File: config.mk
export PLATFORM = asap7
export DESIGN_NAME = present_encryptor_ctrl
export DESIGN_NICKNAME = d
export VERILOG_FILES = /design/src/rtl/present_encryptor_ctrl.sv
export SDC_FILE = /design/constraint.sdc
export NUM_CORES = 1
export LEC_CHECK = 0
export BUFFER_PORTS_ARGS = -buffer_cell BUFx2_ASAP7_75t_R
export CAP_MARGIN = 20
export CORE_ASPECT_RATIO = 2
export CORE_MARGIN = 2.5
export CORE_UTILIZATION = 47
export CORNER = TC
export DETAILED_ROUTE_END_ITERATION = 16
export PLACE_DENSITY = 0.79
export SLEW_MARGIN = 20
export SYNTH_ARGS = -nofsm -noshare
export SYNTH_HDL_FRONTEND = slang
export SYNTH_SLANG_ARGS = --single-unit
File: constraint.sdc
# times in ps, capacitances in fF
create_clock -name clk_i -period 270 [get_ports clk_i]
set_input_delay 27 -clock clk_i [delete_from_list [all_inputs] [get_ports clk_i]]
set_output_delay 27 -clock clk_i [all_outputs]
set_load 1 [all_outputs]
File: src/rtl/present_encryptor_ctrl.sv
// present_encryptor_ctrl: request/response sequencer for an external PRESENT-80 core.
// Loads the key and then the plaintext into the core, waits CORE_LATENCY cycles,
// captures the ciphertext and holds it until the consumer takes it.
// Optional build macro: PRESENT_KEY_CACHE_EN -- remembers the last key loaded into the
// core and skips the key-load step when a new request carries the same key.
module present_encryptor_ctrl #(
    parameter int unsigned CORE_LATENCY = 32
) (
    input  logic        clk_i,
    input  logic        rst_ni,
    input  logic        req_valid_i,
    output logic        req_ready_o,
    input  logic [79:0] req_key_i,
    input  logic [63:0] req_pt_i,
    output logic        rsp_valid_o,
    input  logic        rsp_ready_i,
    output logic [63:0] rsp_ct_o,
    output logic        busy_o,
    output logic [79:0] core_data_o,
    output logic        core_key_load_o,
    output logic        core_data_load_o,
    input  logic [63:0] core_data_i
);

    localparam int unsigned     CNT_W    = $clog2(CORE_LATENCY + 1);
    // RUN starts the cycle after LOAD_DATA, so the count reaching CORE_LATENCY-1
    // marks the cycle exactly CORE_LATENCY cycles after the data load.
    localparam logic [CNT_W-1:0] CNT_LAST = CNT_W'(CORE_LATENCY - 1);

    typedef enum logic [2:0] {
        IDLE,
        LOAD_KEY,
        LOAD_DATA,
        RUN,
        DONE
    } state_t;

    state_t             state_q, state_d;
    logic [79:0]        key_q, key_d;
    logic [63:0]        pt_q, pt_d;
    logic [63:0]        ct_q, ct_d;
    logic [CNT_W-1:0]   cnt_q, cnt_d;
    logic               key_hit;

`ifdef PRESENT_KEY_CACHE_EN
    logic [79:0]        cache_key_q;
    logic               cache_vld_q;

    assign key_hit = cache_vld_q && (req_key_i == cache_key_q);

    // Track the key currently held by the core; every key load refreshes it
    always_ff @(posedge clk_i) begin
        if (!rst_ni) begin
            cache_key_q <= '0;
            cache_vld_q <= 1'b0;
        end else if (state_q == LOAD_KEY) begin
            cache_key_q <= key_q;
            cache_vld_q <= 1'b1;
        end
    end
`else
    assign key_hit = 1'b0;
`endif

    assign busy_o   = (state_q != IDLE);
    assign rsp_ct_o = ct_q;

    // Next-state, request capture and core strobe generation
    always_comb begin
        state_d          = state_q;
        key_d            = key_q;
        pt_d             = pt_q;
        ct_d             = ct_q;
        cnt_d            = cnt_q;
        req_ready_o      = 1'b0;
        rsp_valid_o      = 1'b0;
        core_data_o      = '0;
        core_key_load_o  = 1'b0;
        core_data_load_o = 1'b0;

        case (state_q)
            IDLE: begin
                req_ready_o = 1'b1;
                if (req_valid_i) begin
                    key_d   = req_key_i;
                    pt_d    = req_pt_i;
                    state_d = key_hit ? LOAD_DATA : LOAD_KEY;
                end
            end
            LOAD_KEY: begin
                core_key_load_o = 1'b1;
                core_data_o     = key_q;
                state_d         = LOAD_DATA;
            end
            LOAD_DATA: begin
                core_data_load_o = 1'b1;
                core_data_o      = {16'h0000, pt_q};
                cnt_d            = '0;
                state_d          = RUN;
            end
            RUN: begin
                if (cnt_q == CNT_LAST) begin
                    ct_d    = core_data_i;
                    state_d = DONE;
                end else begin
                    cnt_d = cnt_q + CNT_W'(1);
                end
            end
            DONE: begin
                rsp_valid_o = 1'b1;
                if (rsp_ready_i) begin
                    state_d = IDLE;
                end
            end
            default: begin
                state_d = IDLE;
            end
        endcase
    end

    // State and datapath registers, synchronous active-low reset
    always_ff @(posedge clk_i) begin
        if (!rst_ni) begin
            state_q <= IDLE;
            key_q   <= '0;
            pt_q    <= '0;
            ct_q    <= '0;
            cnt_q   <= '0;
        end else begin
            state_q <= state_d;
            key_q   <= key_d;
            pt_q    <= pt_d;
            ct_q    <= ct_d;
            cnt_q   <= cnt_d;
        end
    end

endmodule

# [Word level (Yosys, flattened, before mapping)]
# Cells that the tools add are included.
[classes] n_addsub=1 eq_ne=9 mux=11 n_reduce_logical=7
[op_table] operator="$pmux W80 S2" count=1
[op_table] operator="$pmux W3 S5" count=1
[op_table] operator="$pmux W6 S2" count=1
[op_table] operator="$mux W3" count=3
[op_table] operator="$ne A2 B2 Y1 const B" count=4
[op_table] operator="$add A6 B1 Y6 const B" count=1
[op_table] operator="$eq A3 B2 Y1 const B" count=2
[op_table] operator="$eq A6 B5 Y1 const B" count=1
[op_table] operator="$mux W6" count=1
[op_table] operator="$reduce_and A2 Y1" count=3
[op_table] operator="$mux W1" count=4
[op_table] operator="$eq A3 B1 Y1 const B" count=1
[op_table] operator="$eq A3 B3 Y1 const B" count=1
[op_table] operator="$logic_not A3 Y1" count=1
[op_table] operator="$reduce_and A3 Y1" count=1
[op_table] operator="$reduce_bool A3 Y1" count=1
[op_table] operator="$reduce_bool A2 Y1" count=1
[totals] reg_bits=217 input_bits=212 out_inout_bits=149 word_cells=33

# [Depth between registers and ports, before layout]
# Gate-level depths: netlist of the first run.
[depth] word_depth=3 ltp_mapped=9 ltp_nobuf=6

# [Worst setup path before layout of the first run]
# OpenSTA, ideal clock, no wires.
[synth_path] path_kind="register -> register" startpoint="reg state_q[0]" endpoint="reg key_q[13]" setup_time_ps=20.1 t_arrival_ps=260.2 required_time_ps=249.9 path_slack_ps=-10.3 stages_incl_launch_ff=10 path_buffers=3 period_less_slack_ps=280.3 cell_sequence="DFFHQNx1 > INVx2 > OR3x1 > BUFx6f > INVx4 > NAND2x2 > BUFx12f > BUFx12f > NAND2x1 > OA211x2"
[synth_between] elab_chain_len=2
[synth_rtl] element="from (decl)" line="38" rtl="state_t state_q, state_d;"
[synth_rtl] element="from (signal assigned)" line="130" rtl="state_q <= state_d;"
[synth_rtl] element="$logic_not A3 Y1" line="81" rtl="case (state_q)"
[synth_rtl] element="$reduce_and A2 Y1 (no source line)"
[synth_rtl] element="to (signal assigned)" line="131" rtl="key_q <= key_d;"
[synth_rtl] element="to (decl)" line="39" rtl="logic [79:0] key_q, key_d;"
# No other way between the ends.
# A chain may end at the register's enable or synchronous reset.

# [Worst setup path in the final report of the first run]
[layout_path] startpoint="reg state_q[2]" endpoint="out core_data_o[14]"
[layout_between] elab_chain_len=2 elab_cells_between_ends=3 classes_between="eq/ne: 2; mux: 1"
[layout_rtl] element="$eq A3 B2 Y1 / $eq A3 B1 Y1 (equally long branches)" line="81"
[layout_rtl] element="$pmux W80 S2 *" line="81"
[layout_rtl] element="to (decl)" line="19" rtl="output logic [79:0] core_data_o,"
# Mark *: on every way between the ends. The rest lies on a longest branch, timed or not.

==> results of run 1 <==
-- cell usage in the layout (no fill, tap or decap), types with 2 or more instances in the layout --
cell type,instances
AND3x1,5
AND4x1,3
AO21x1,69
AOI21x1,2
BUFx10,3
BUFx12f,31
BUFx16f,14
BUFx2,730
BUFx3,71
BUFx4,2
BUFx4f,7
BUFx6f,35
BUFx8,4
DFFHQNx1,217
INVx1,72
INVx2,2
INVx3,3
NAND2x1,83
NAND2x2,67
NOR2x1,17
OA211x2,209
OAI22x1,64
OR3x1,3
OR3x2,2
OR4x1,3
-- where the power goes --
group | internal, mW | switching, mW
logic | 0.394 | 0.290
registers | 1.05 | 0.0767
clock network | 0.332 | 0.326
total | 1.78 | 0.693
-- what timing repair did --
action,CTS,global route
endpoints found under the hold margin,211,65
setup buffers,6,13
hold buffers,290,129
gates cloned,10,32
resized for setup,89,169
endpoints found under the setup margin,83,218
pin swaps,1,91
-- worst max-delay path, stage by stage (launching register included) --
cell and delay [ps]:
DFFHQNx1 56, INVx1 14, BUFx3 21, OR3x2 46
BUFx12f 30, OAI22x1 26, BUFx3 24
-- state kept, by name (all words and copies together), names as in the netlist --
name,flops
key_q,80
rsp_ct_o,64
cnt_q,6
pt_q,64
state_q,3
-- kinds of logic (layout without fill, tap and decap cells) --
kind of cell | after synthesis | in the layout | synth area share
DFF | 217 | 217 | 0.475
AOI/OAI and AO/OA | 349 | 349 | 0.306
buffers and inverters | 171 | 975 | 0.0930
and+or+nand+nor | 189 | 190 | 0.127
-- cell type report --
class / count / area, µm²
clock inverter: 2 / 0.146
multi-input combinational: 539 / 61.8
inverter: 76 / 3.43
clock buffer: 18 / 4.32
tap: 174 / 5.07
sequential: 217 / 63.3
fill: 953 / 64.5
timing repair buffer: 879 / 75.2
-- metal layers --
layer	vias up	share of wire	GRT usage	wire length, µm
M5	6	0.056	0.0402	293
M1	4867	-	-	-
M2	7032	0.31	0.201	1600
M6	0	0.00096	0	5
M4	218	0.16	0.0620	846
M7	-	0	0	0
M3	1370	0.47	0.195	2470
-- path summary, 6_finish.rpt --
| check | from | endpoint |
|---|---|---|
| min | rst_ni | state_q[0] |
| min reg2reg | cnt_q[5] | cnt_q[5] |
| max | state_q[2] | core_data_o[14] |
| max reg2reg | state_q[2] | key_q[46] |
-- metrics by stage --
stage | total power [mW] | cells
after floorplan | 1.45 | 926
after global placement | 1.54 | 1406
after CTS | 2.28 | 1731
after global routing | 2.51 | 1905
final | 2.47 | 1905
after detailed placement | 1.54 | 1406
==> flow_summary.yaml, run 1 <==
synthesis:
  ys_ff_latch: 217
  syn_nets: 1138
  yosys-top-cells-count: "DFFHQNx1 (217), OA211x2 (209), NAND2x1 (148)"
  yosys_warnings: 1
  ys_async_sr_fraction: 0
  synth_cell_types: 30
  synth-main-ff-cell: "DFFHQNx1"
  synthTopCellsByArea: "DFFHQNx1 (47%), OA211x2 (18%), NAND2x1 (9.7%)"
  yosysSeqAreaShare: 0.475
  synth_top_area_frac: 0.475
  synthCells: 926
  yosysTopAreaCell: "DFFHQNx1"
  synth.avg_cell_area_um2: 0.144
  synth.most_common_cell: "DFFHQNx1"
  synthesis.area_um2: 133
floorplanning:
  fp.coreArea_um2: 278
  die_area_um2: 487
  num_rows: 87
  ios: 361
  die_w_um: 16.9
  fp.dieH_um: 28.8
  start_util: 0.480
flow_run:
  drv_cap: 0
timing:
  slew_viol_final: 0
  rsz0062_at_grt: "true"
  period_share: 1.29
  fin_setup_tns_ps: -6551
  slew-limit-headroom: 0.685
  holdWs_ps: 2.73
  finalCriticalPeriod_ps: 349
  fin_worst_skew_ps: 7.79
  fin_ws_ps: -79.4
  fmax_ghz: 2.86
  worst_pin_slew_ps: 101
  hold_viol: 0
  finalSetupViolations: 207
critical_path:
  cp.required_ps: 243
  startpoint_type: "register"
  worst_setup_path_end_kind: "primary output"
  cp.arrival_ps: 322
  ff2ff_setup_slack_ps: -21
  crit_fanout: 29
  r2r_cells: 9
  crit_type: "register to primary output"
drt:
  drcViolationCount: 0
  viasPerCell: 7.08
  ant_nets: 0
  drt_iter0_drc: 397
  routed_wl_um: 5220
  num_vias: 13500
  drt-pass1-iter-count: 4
  avgRoutedWirePerCell_um: 2.74
hold_path:
  hp-class: "input pin to register"
  whs_path_depth: 2
clock_network:
  cts_root_buf: "BUFx8"
  clkSlewWorstSetupHoldPaths_ps: 20
  ctsHtreeMaxLevel: 1
  cts_tree: "done"
  cts_max_path_buffers: 3
  clk_latency_ps: 81
  cts_buffers: 12
  cts_sinks: 217
run_status:
  status: "finished, violations left"
  violations: "setup timing"
power:
  powerDensity_mw_per_mm2: 11600
  leakagePower_nw: 213
  ir_drop_mv: 5.45
cells_and_area:
  post-route-util: 0.768
  antenna_cells: 0
  post-route-cell-area_um2: 213
  layout-drive-gt1-share: 0.686
  finalNetCount: 1937
  syn2layout_area_growth_pct: 60.0
grt:
  grt_pass1_wl_um: 6340
  grt_pass1_vias: 11300
  grt_util_all_layers: 0.101
  grt-ovfl-total: 0
  grt_start_max_net_pins: 69
placed_design:
  post-dp-hpwl_um: 2920
  portBuffers: 360
  gp_congestion: 0.586
  dpl_cell_area_um2: 161
  dp_slack_ps: 3.19
Note: power is estimated with default switching activity, not from simulation.
==> inputs of run 2 (changes only) <==
==> constraint.sdc (replaced) <==
# times in ps, capacitances in fF
create_clock -name clk_i -period 270 [get_ports clk_i]
set_input_delay 54 -clock clk_i [delete_from_list [all_inputs] [get_ports clk_i]]
set_output_delay 54 -clock clk_i [all_outputs]
set_load 1 [all_outputs]
==> flow_summary.yaml, run 2 (synthesis results as in run 1) <==
drt:
  drcViolationCount: 0
  wl_m3_um: 1800
  drt_iter0_drc: 282
  wl_m4_um: 759
  num_vias: 11100
  m2_length_um: 1310
  avgRoutedWirePerCell_um: 2.73
  viasPerCell: 7.24
  ant_nets: 0
  drt-pass1-iter-count: 4
  routed_wl_um: 4190
timing:
  finalCriticalPeriod_ps: 356
  fin_ws_ps: -85.5
  worst_pin_slew_ps: 74.3
  fin_worst_skew_ps: 7.37
  fmax_ghz: 2.81
  hold_viol: 0
  slew_viol_final: 0
  finalSetupViolations: 244
  period_share: 1.32
  slew-limit-headroom: 0.768
  rsz0062_at_grt: "true"
power:
  powerDensity_mw_per_mm2: 12700
  power_mw: 2.33
  leakagePower_nw: 188
  ir_drop_mv: 5.03
floorplanning:
  die_w_um: 16.9
  fp.coreArea_um2: 278
  ios: 361
  num_rows: 87
  fp.dieH_um: 28.8
  start_util: 0.480
  die_area_um2: 487
hold_path:
  whs_path_depth: 2
  hold_start: "core_data_i[22]"
  holdPathEnd: "rsp_ct_o[22]"
  hp-class: "input pin to register"
run_status:
  status: "finished, violations left"
  violations: "setup timing"
critical_path:
  cp.required_ps: 216
  ff2ff_setup_slack_ps: -61
  worst_setup_path_end_kind: "primary output"
  cpPeakStageDelay_ps: 66
  startpoint_type: "register"
  rr_startpoint: "state_q[0]"
  cp.arrival_ps: 302
  r2r_cells: 12
  crit_fanout: 8
  critical_path.cell_chain: "INVx2 > OR3x1 > BUFx6f > BUFx12f > OAI22x1 > BUFx3"
  path_buf_inv: 4
  cpLargestDelayFamily: "buffers and inverters"
  r2r_end: "pt_q[57]"
  crit_type: "register to primary output"
  crit_path_top_delay_cell: "DFFHQNx1"
cells_and_area:
  largest_register: "key_q"
  syn2layout_area_growth_pct: 37.9
  final_cell_count_no_fill: 1532
  largest_reg_flops: 80
  final_cell_mix: "BUFx2 (331), DFFHQNx1 (217), OA211x2 (209)"
  layout-drive-gt1-share: 0.551
  antenna_cells: 0
  finalNetCount: 1565
  nFillCells: 1251
  final_common_cell: "BUFx2"
placed_design:
  post-dp-hpwl_um: 3020
  gp_congestion: 0.581
  place_inst: 1418
  portBuffers: 360
clock_network:
  cts_root_buf: "BUFx8"
  cts_buffers: 12
  ctsHtreeMaxLevel: 1
  cts_tree: "done"
  cts_max_path_buffers: 3
  clk_latency_ps: 80
  cts_sinks: 217
  clkSlewWorstSetupHoldPaths_ps: 23
grt:
  grt_pass1_wl_um: 5750
  grt_pass1_vias: 9791
  grt_util_all_layers: 0.0936
  grt-ovfl-total: 0
  grt_start_max_net_pins: 86
flow_run:
  drv_cap: 0
-- run 2: changes by cell type in the layout (fill, tap and decap cells not counted), sizes merged --
cell and delta:
NAND2 -1, INV -1, BUF -371
-- run 2: worst reg2reg max path, stage delays in order, from the launching register on --
cell and delay (ps):
DFFHQNx1 66, INVx2 13, BUFx3 22, OR3x1 36, BUFx6f 22, INVx4 6
BUFx3 17, NAND2x2 19, BUFx6f 28, BUFx12f 18, BUFx4 30, NAND2x1 11
OA211x2 28
-- run 2: what timing repair did --
action	in CTS	in global routing
gates resized for setup	53	146
pin swaps	2	11
setup buffers	8	12
gates cloned	10	22
hold buffers	0	44
hold endpoints to repair	0	44
setup endpoints to repair	195	270
-- run 2: worst max path at each step --
stage                          start               to  slack (ps)  depth (start not counted)
final                     state_q[0]  core_data_o[21]         -86                          6
after global routing      state_q[0]  core_data_o[63]         -94                          6
after CTS                 state_q[1]  core_data_o[14]         -82                          6
after detailed placement  state_q[1]  core_data_o[49]         -13                          5
after global placement    state_q[0]         pt_q[16]          -8                          8
after floorplan           state_q[0]        key_q[13]         -10                          9
-- run 2: per-layer routing --
layer | part of all wire | vias up | global-route usage
M7 | 0 | - | 0
M6 | 0 | 0 | 0
M5 | 0.077 | 6 | 0.0524
M4 | 0.18 | 201 | 0.0748
M3 | 0.43 | 975 | 0.164
M2 | 0.31 | 5791 | 0.175
M1 | - | 4121 | -
-- run 2: power breakdown --
group	switching, mW	internal (mW)	total [mW]
registers	0.0647	1.05	1.12
logic	0.233	0.329	0.562
clock network	0.318	0.337	0.655
total	0.616	1.72	2.33
-- run 2: area by class of cell --
type / count / area, µm² / area share
flip-flops and latches: 217 / 63.3 / 0.344
multi-input cells: 538 / 57.7 / 0.314
repair buffers: 508 / 49.9 / 0.272
well taps: 174 / 5.07 / 0.0276
clock buffers: 18 / 4.36 / 0.0237
inverters: 76 / 3.43 / 0.0186
clock inverters: 1 / 0.0729 / 0.000396
-- run 2: through the flow --
step                      cell area [µm²]  TNS, ps   util  hold slack (ps)  setup slack [ps]
after global routing                  184   -16514  0.662           0.0384             -93.8
after floorplan                       134    -1049      -             67.4             -9.67
after detailed placement              163     -847  0.586             73.2             -13.5
final                                 184   -13999  0.662             1.33             -85.5
after global placement                163     -491  0.586             72.0             -8.15
after CTS                             172   -11610  0.619             1.09             -82.5
==> inputs of run 3 (changes only) <==
--- a/config.mk
+++ b/config.mk
@@ -5,14 +5,16 @@
 export SDC_FILE = /design/constraint.sdc
 export NUM_CORES = 1
 export LEC_CHECK = 0
+export ABC_AREA = 1
 export BUFFER_PORTS_ARGS = -buffer_cell BUFx2_ASAP7_75t_R
 export CAP_MARGIN = 20
 export CORE_ASPECT_RATIO = 2
 export CORE_MARGIN = 2.5
-export CORE_UTILIZATION = 47
+export CORE_UTILIZATION = 50
 export CORNER = TC
 export DETAILED_ROUTE_END_ITERATION = 16
 export PLACE_DENSITY = 0.79
+export REMOVE_ABC_BUFFERS = 1
 export SLEW_MARGIN = 20
 export SYNTH_ARGS = -nofsm -noshare
 export SYNTH_HDL_FRONTEND = slang
==> constraint.sdc (replaced) <==
# times in ps, capacitances in fF
create_clock -name clk_i -period 395 [get_ports clk_i]
set_input_delay 79 -clock clk_i [delete_from_list [all_inputs] [get_ports clk_i]]
set_output_delay 79 -clock clk_i [all_outputs]
set_load 1 [all_outputs]
==> flow_summary.yaml, run 3 <==
power:
  intPower_mw: 1.11
  combPwrFrac: 0.198
  p_clk_frac: 0.292
  seq_power_share: 0.510
  leakagePower_nw: 159
  p_sw_mw: 0.431
  powerDensity_mw_per_mm2: 8840
  p_sw_frac: 0.281
  ir_drop_mv: 3.81
drt:
  num_vias: 10000
  drcViolationCount: 0
  avgRoutedWirePerCell_um: 2.54
  routed_wl_um: 3780
  m2_length_um: 1220
  wl_m3_um: 1500
  wl_m4_um: 753
  drt-pass1-iter-count: 4
  ant_nets: 0
  viasPerCell: 6.74
  drt_iter0_drc: 255
timing:
  fin_worst_skew_ps: 7.45
  slew_viol_final: 0
  holdWs_ps: 16.6
  fin_ws_ps: 8.61
  rsz0062_at_grt: "true"
  finalSetupViolations: 0
  hold_viol: 0
  worst_pin_slew_ps: 180
  slew-limit-headroom: 0.439
  finalCriticalPeriod_ps: 386
  fmax_ghz: 2.59
  period_share: 0.978
placed_design:
  place_inst: 1462
  gp_congestion: 0.586
  dpl_cell_area_um2: 167
  portBuffers: 360
  dp_slack_ps: 40.8
  post-dp-hpwl_um: 3030
synthesis:
  synth-main-ff-cell: "DFFHQNx1"
  synth.most_common_cell: "DFFHQNx1"
  yosys_warnings: 1
  synth_cell_types: 25
  synthCells: 988
  synthesis.area_um2: 141
  ys_ff_latch: 217
  yosys-top-cells-count: "DFFHQNx1 (217), AOI21x1 (213), OA21x2 (146)"
  yosysSeqAreaShare: 0.449
  synth_top_area_frac: 0.449
  ys_async_sr_fraction: 0
  synth.avg_cell_area_um2: 0.143
  synthTopCellsByArea: "DFFHQNx1 (45%), AOI21x1 (18%), OA21x2 (11%)"
  yosysTopAreaCell: "DFFHQNx1"
clock_network:
  cts_sinks: 217
  clkSlewWorstSetupHoldPaths_ps: 24
  ctsHtreeMaxLevel: 1
  cts_tree: "done"
  clk_latency_ps: 80
  cts_max_path_buffers: 3
  cts_root_buf: "BUFx8"
  ctsHoldBuffers: 0
  cts_buffers: 12
critical_path:
  r2r_end: "rsp_ct_o[57]"
  crit_fanout: 12
  rr_startpoint: "state_q[0]"
  cp.required_ps: 316
  crit_type: "register to primary output"
  cp.arrival_ps: 307
  startpoint_type: "register"
  r2r_cells: 8
  worst_setup_path_end_kind: "primary output"
  ff2ff_setup_slack_ps: 79
cells_and_area:
  final_cell_count_no_fill: 1489
  antenna_cells: 0
  layout-drive-gt1-share: 0.437
  final_cell_mix: "BUFx2 (363), DFFHQNx1 (217), AOI21x1 (213)"
  nFillCells: 1422
  largest_reg_flops: 80
  syn2layout_area_growth_pct: 23.3
  final_common_cell: "BUFx2"
  largest_register: "key_q"
  finalNetCount: 1522
  post-route-cell-area_um2: 174
floorplanning:
  ios: 361
  die_area_um2: 485
  start_util: 0.508
  fp.coreArea_um2: 278
  num_rows: 87
  die_w_um: 16.9
  fp.dieH_um: 28.7
grt:
  grt_start_max_net_pins: 77
  grt-ovfl-total: 0
  grt_pass1_vias: 9359
  grt_util_all_layers: 0.0905
  grt_pass1_wl_um: 5550
hold_path:
  holdPathEnd: "pt_q[56]"
  hp-class: "input pin to register"
  hold_start: "req_pt_i[56]"
  whs_path_depth: 2
flow_run:
  drv_cap: 0
run_status:
  status: "complete, no violations"
## run 3: cell count changes after synthesis, sizes merged, moves of 6 or more
cell,previous run,this run
AOI21,2,213
OA211,209,0
OA21,1,146
AO21,69,2
BUF,95,84
NOR2,17,26
NAND2,149,143
## run 3: critical path, cell delays in order (launching register included)
cell and delay [ps]:
DFFHQNx1 67, BUFx3 25, AND3x4 35, CKINVDCx8 18
BUFx6f 31, OAI22x1 17, BUFx2 24
## run 3: logic make-up (layout without fill, tap and decap cells)
family,Yosys count,after routing,share of synthesized area
AO/OA/AOI/OAI,429,429,0.353
flip-flops,217,217,0.449
AND/OR/NAND/NOR,175,175,0.112
buffers and inverters,164,491,0.0827
XOR/XNOR,3,3,0.00341
## run 3: area by class of cell
type,instances,area [µm²],area share
multi-input combinational,607,66.2,0.381
sequential,217,63.3,0.364
timing repair buffer,391,30.7,0.176
tap,174,5.07,0.0292
clock buffer,18,4.27,0.0246
inverter,80,3.92,0.0226
clock inverter,1,0.379,0.00218
timing repair inverter,1,0.0583,0.000335
## run 3: worst max-delay path by stage
| stage | from | to | slack (ps) | cells after the start |
|---|---|---|---|---|
| floorplan | rst_ni | key_q[0] | -820 | 3 |
| global placement | state_q[0] | core_data_o[40] | 47 | 6 |
| detailed placement | state_q[0] | core_data_o[40] | 41 | 6 |
| CTS | state_q[0] | core_data_o[12] | 1 | 6 |
| global route | state_q[2] | core_data_o[34] | -1 | 6 |
| finish | state_q[2] | core_data_o[34] | 9 | 6 |
## run 3: per-layer routing
metal | vias to the layer above | track usage | part of all wire
M4 | 181 | 0.0781 | 0.20
M5 | 2 | 0.0461 | 0.080
M1 | 3948 | - | -
M3 | 698 | 0.153 | 0.40
M7 | - | 0 | 0
M6 | 0 | 0 | 0
M2 | 5203 | 0.176 | 0.32
## run 3: through the flow
stage / total power [mW] / util / setup TNS (ps)
floorplan: 1.09 / - / -182873
global placement: 1.10 / 0.603 / 0
detailed placement: 1.10 / 0.603 / 0
CTS: 1.54 / 0.623 / 0
global route: 1.58 / 0.626 / -1.60
finish: 1.54 / 0.626 / 0
## run 3: power groups by stage
stage	Combinational, mW	Clock (mW)	Sequential (mW)
final	0.304	0.448	0.785
after global routing	0.319	0.472	0.786
after CTS	0.302	0.453	0.786
after detailed placement	0.295	0	0.809
after global placement	0.290	0	0.810
after floorplan	0.293	0	0.800
## run 3: repair_timing
item | 4_1_cts | 5_1_grt
pin swaps | 2 | 11
setup buffers | 3 | 3
cloned | 1 | 1
gates resized for setup | 13 | 6
endpoints found under the setup margin | 78 | 63
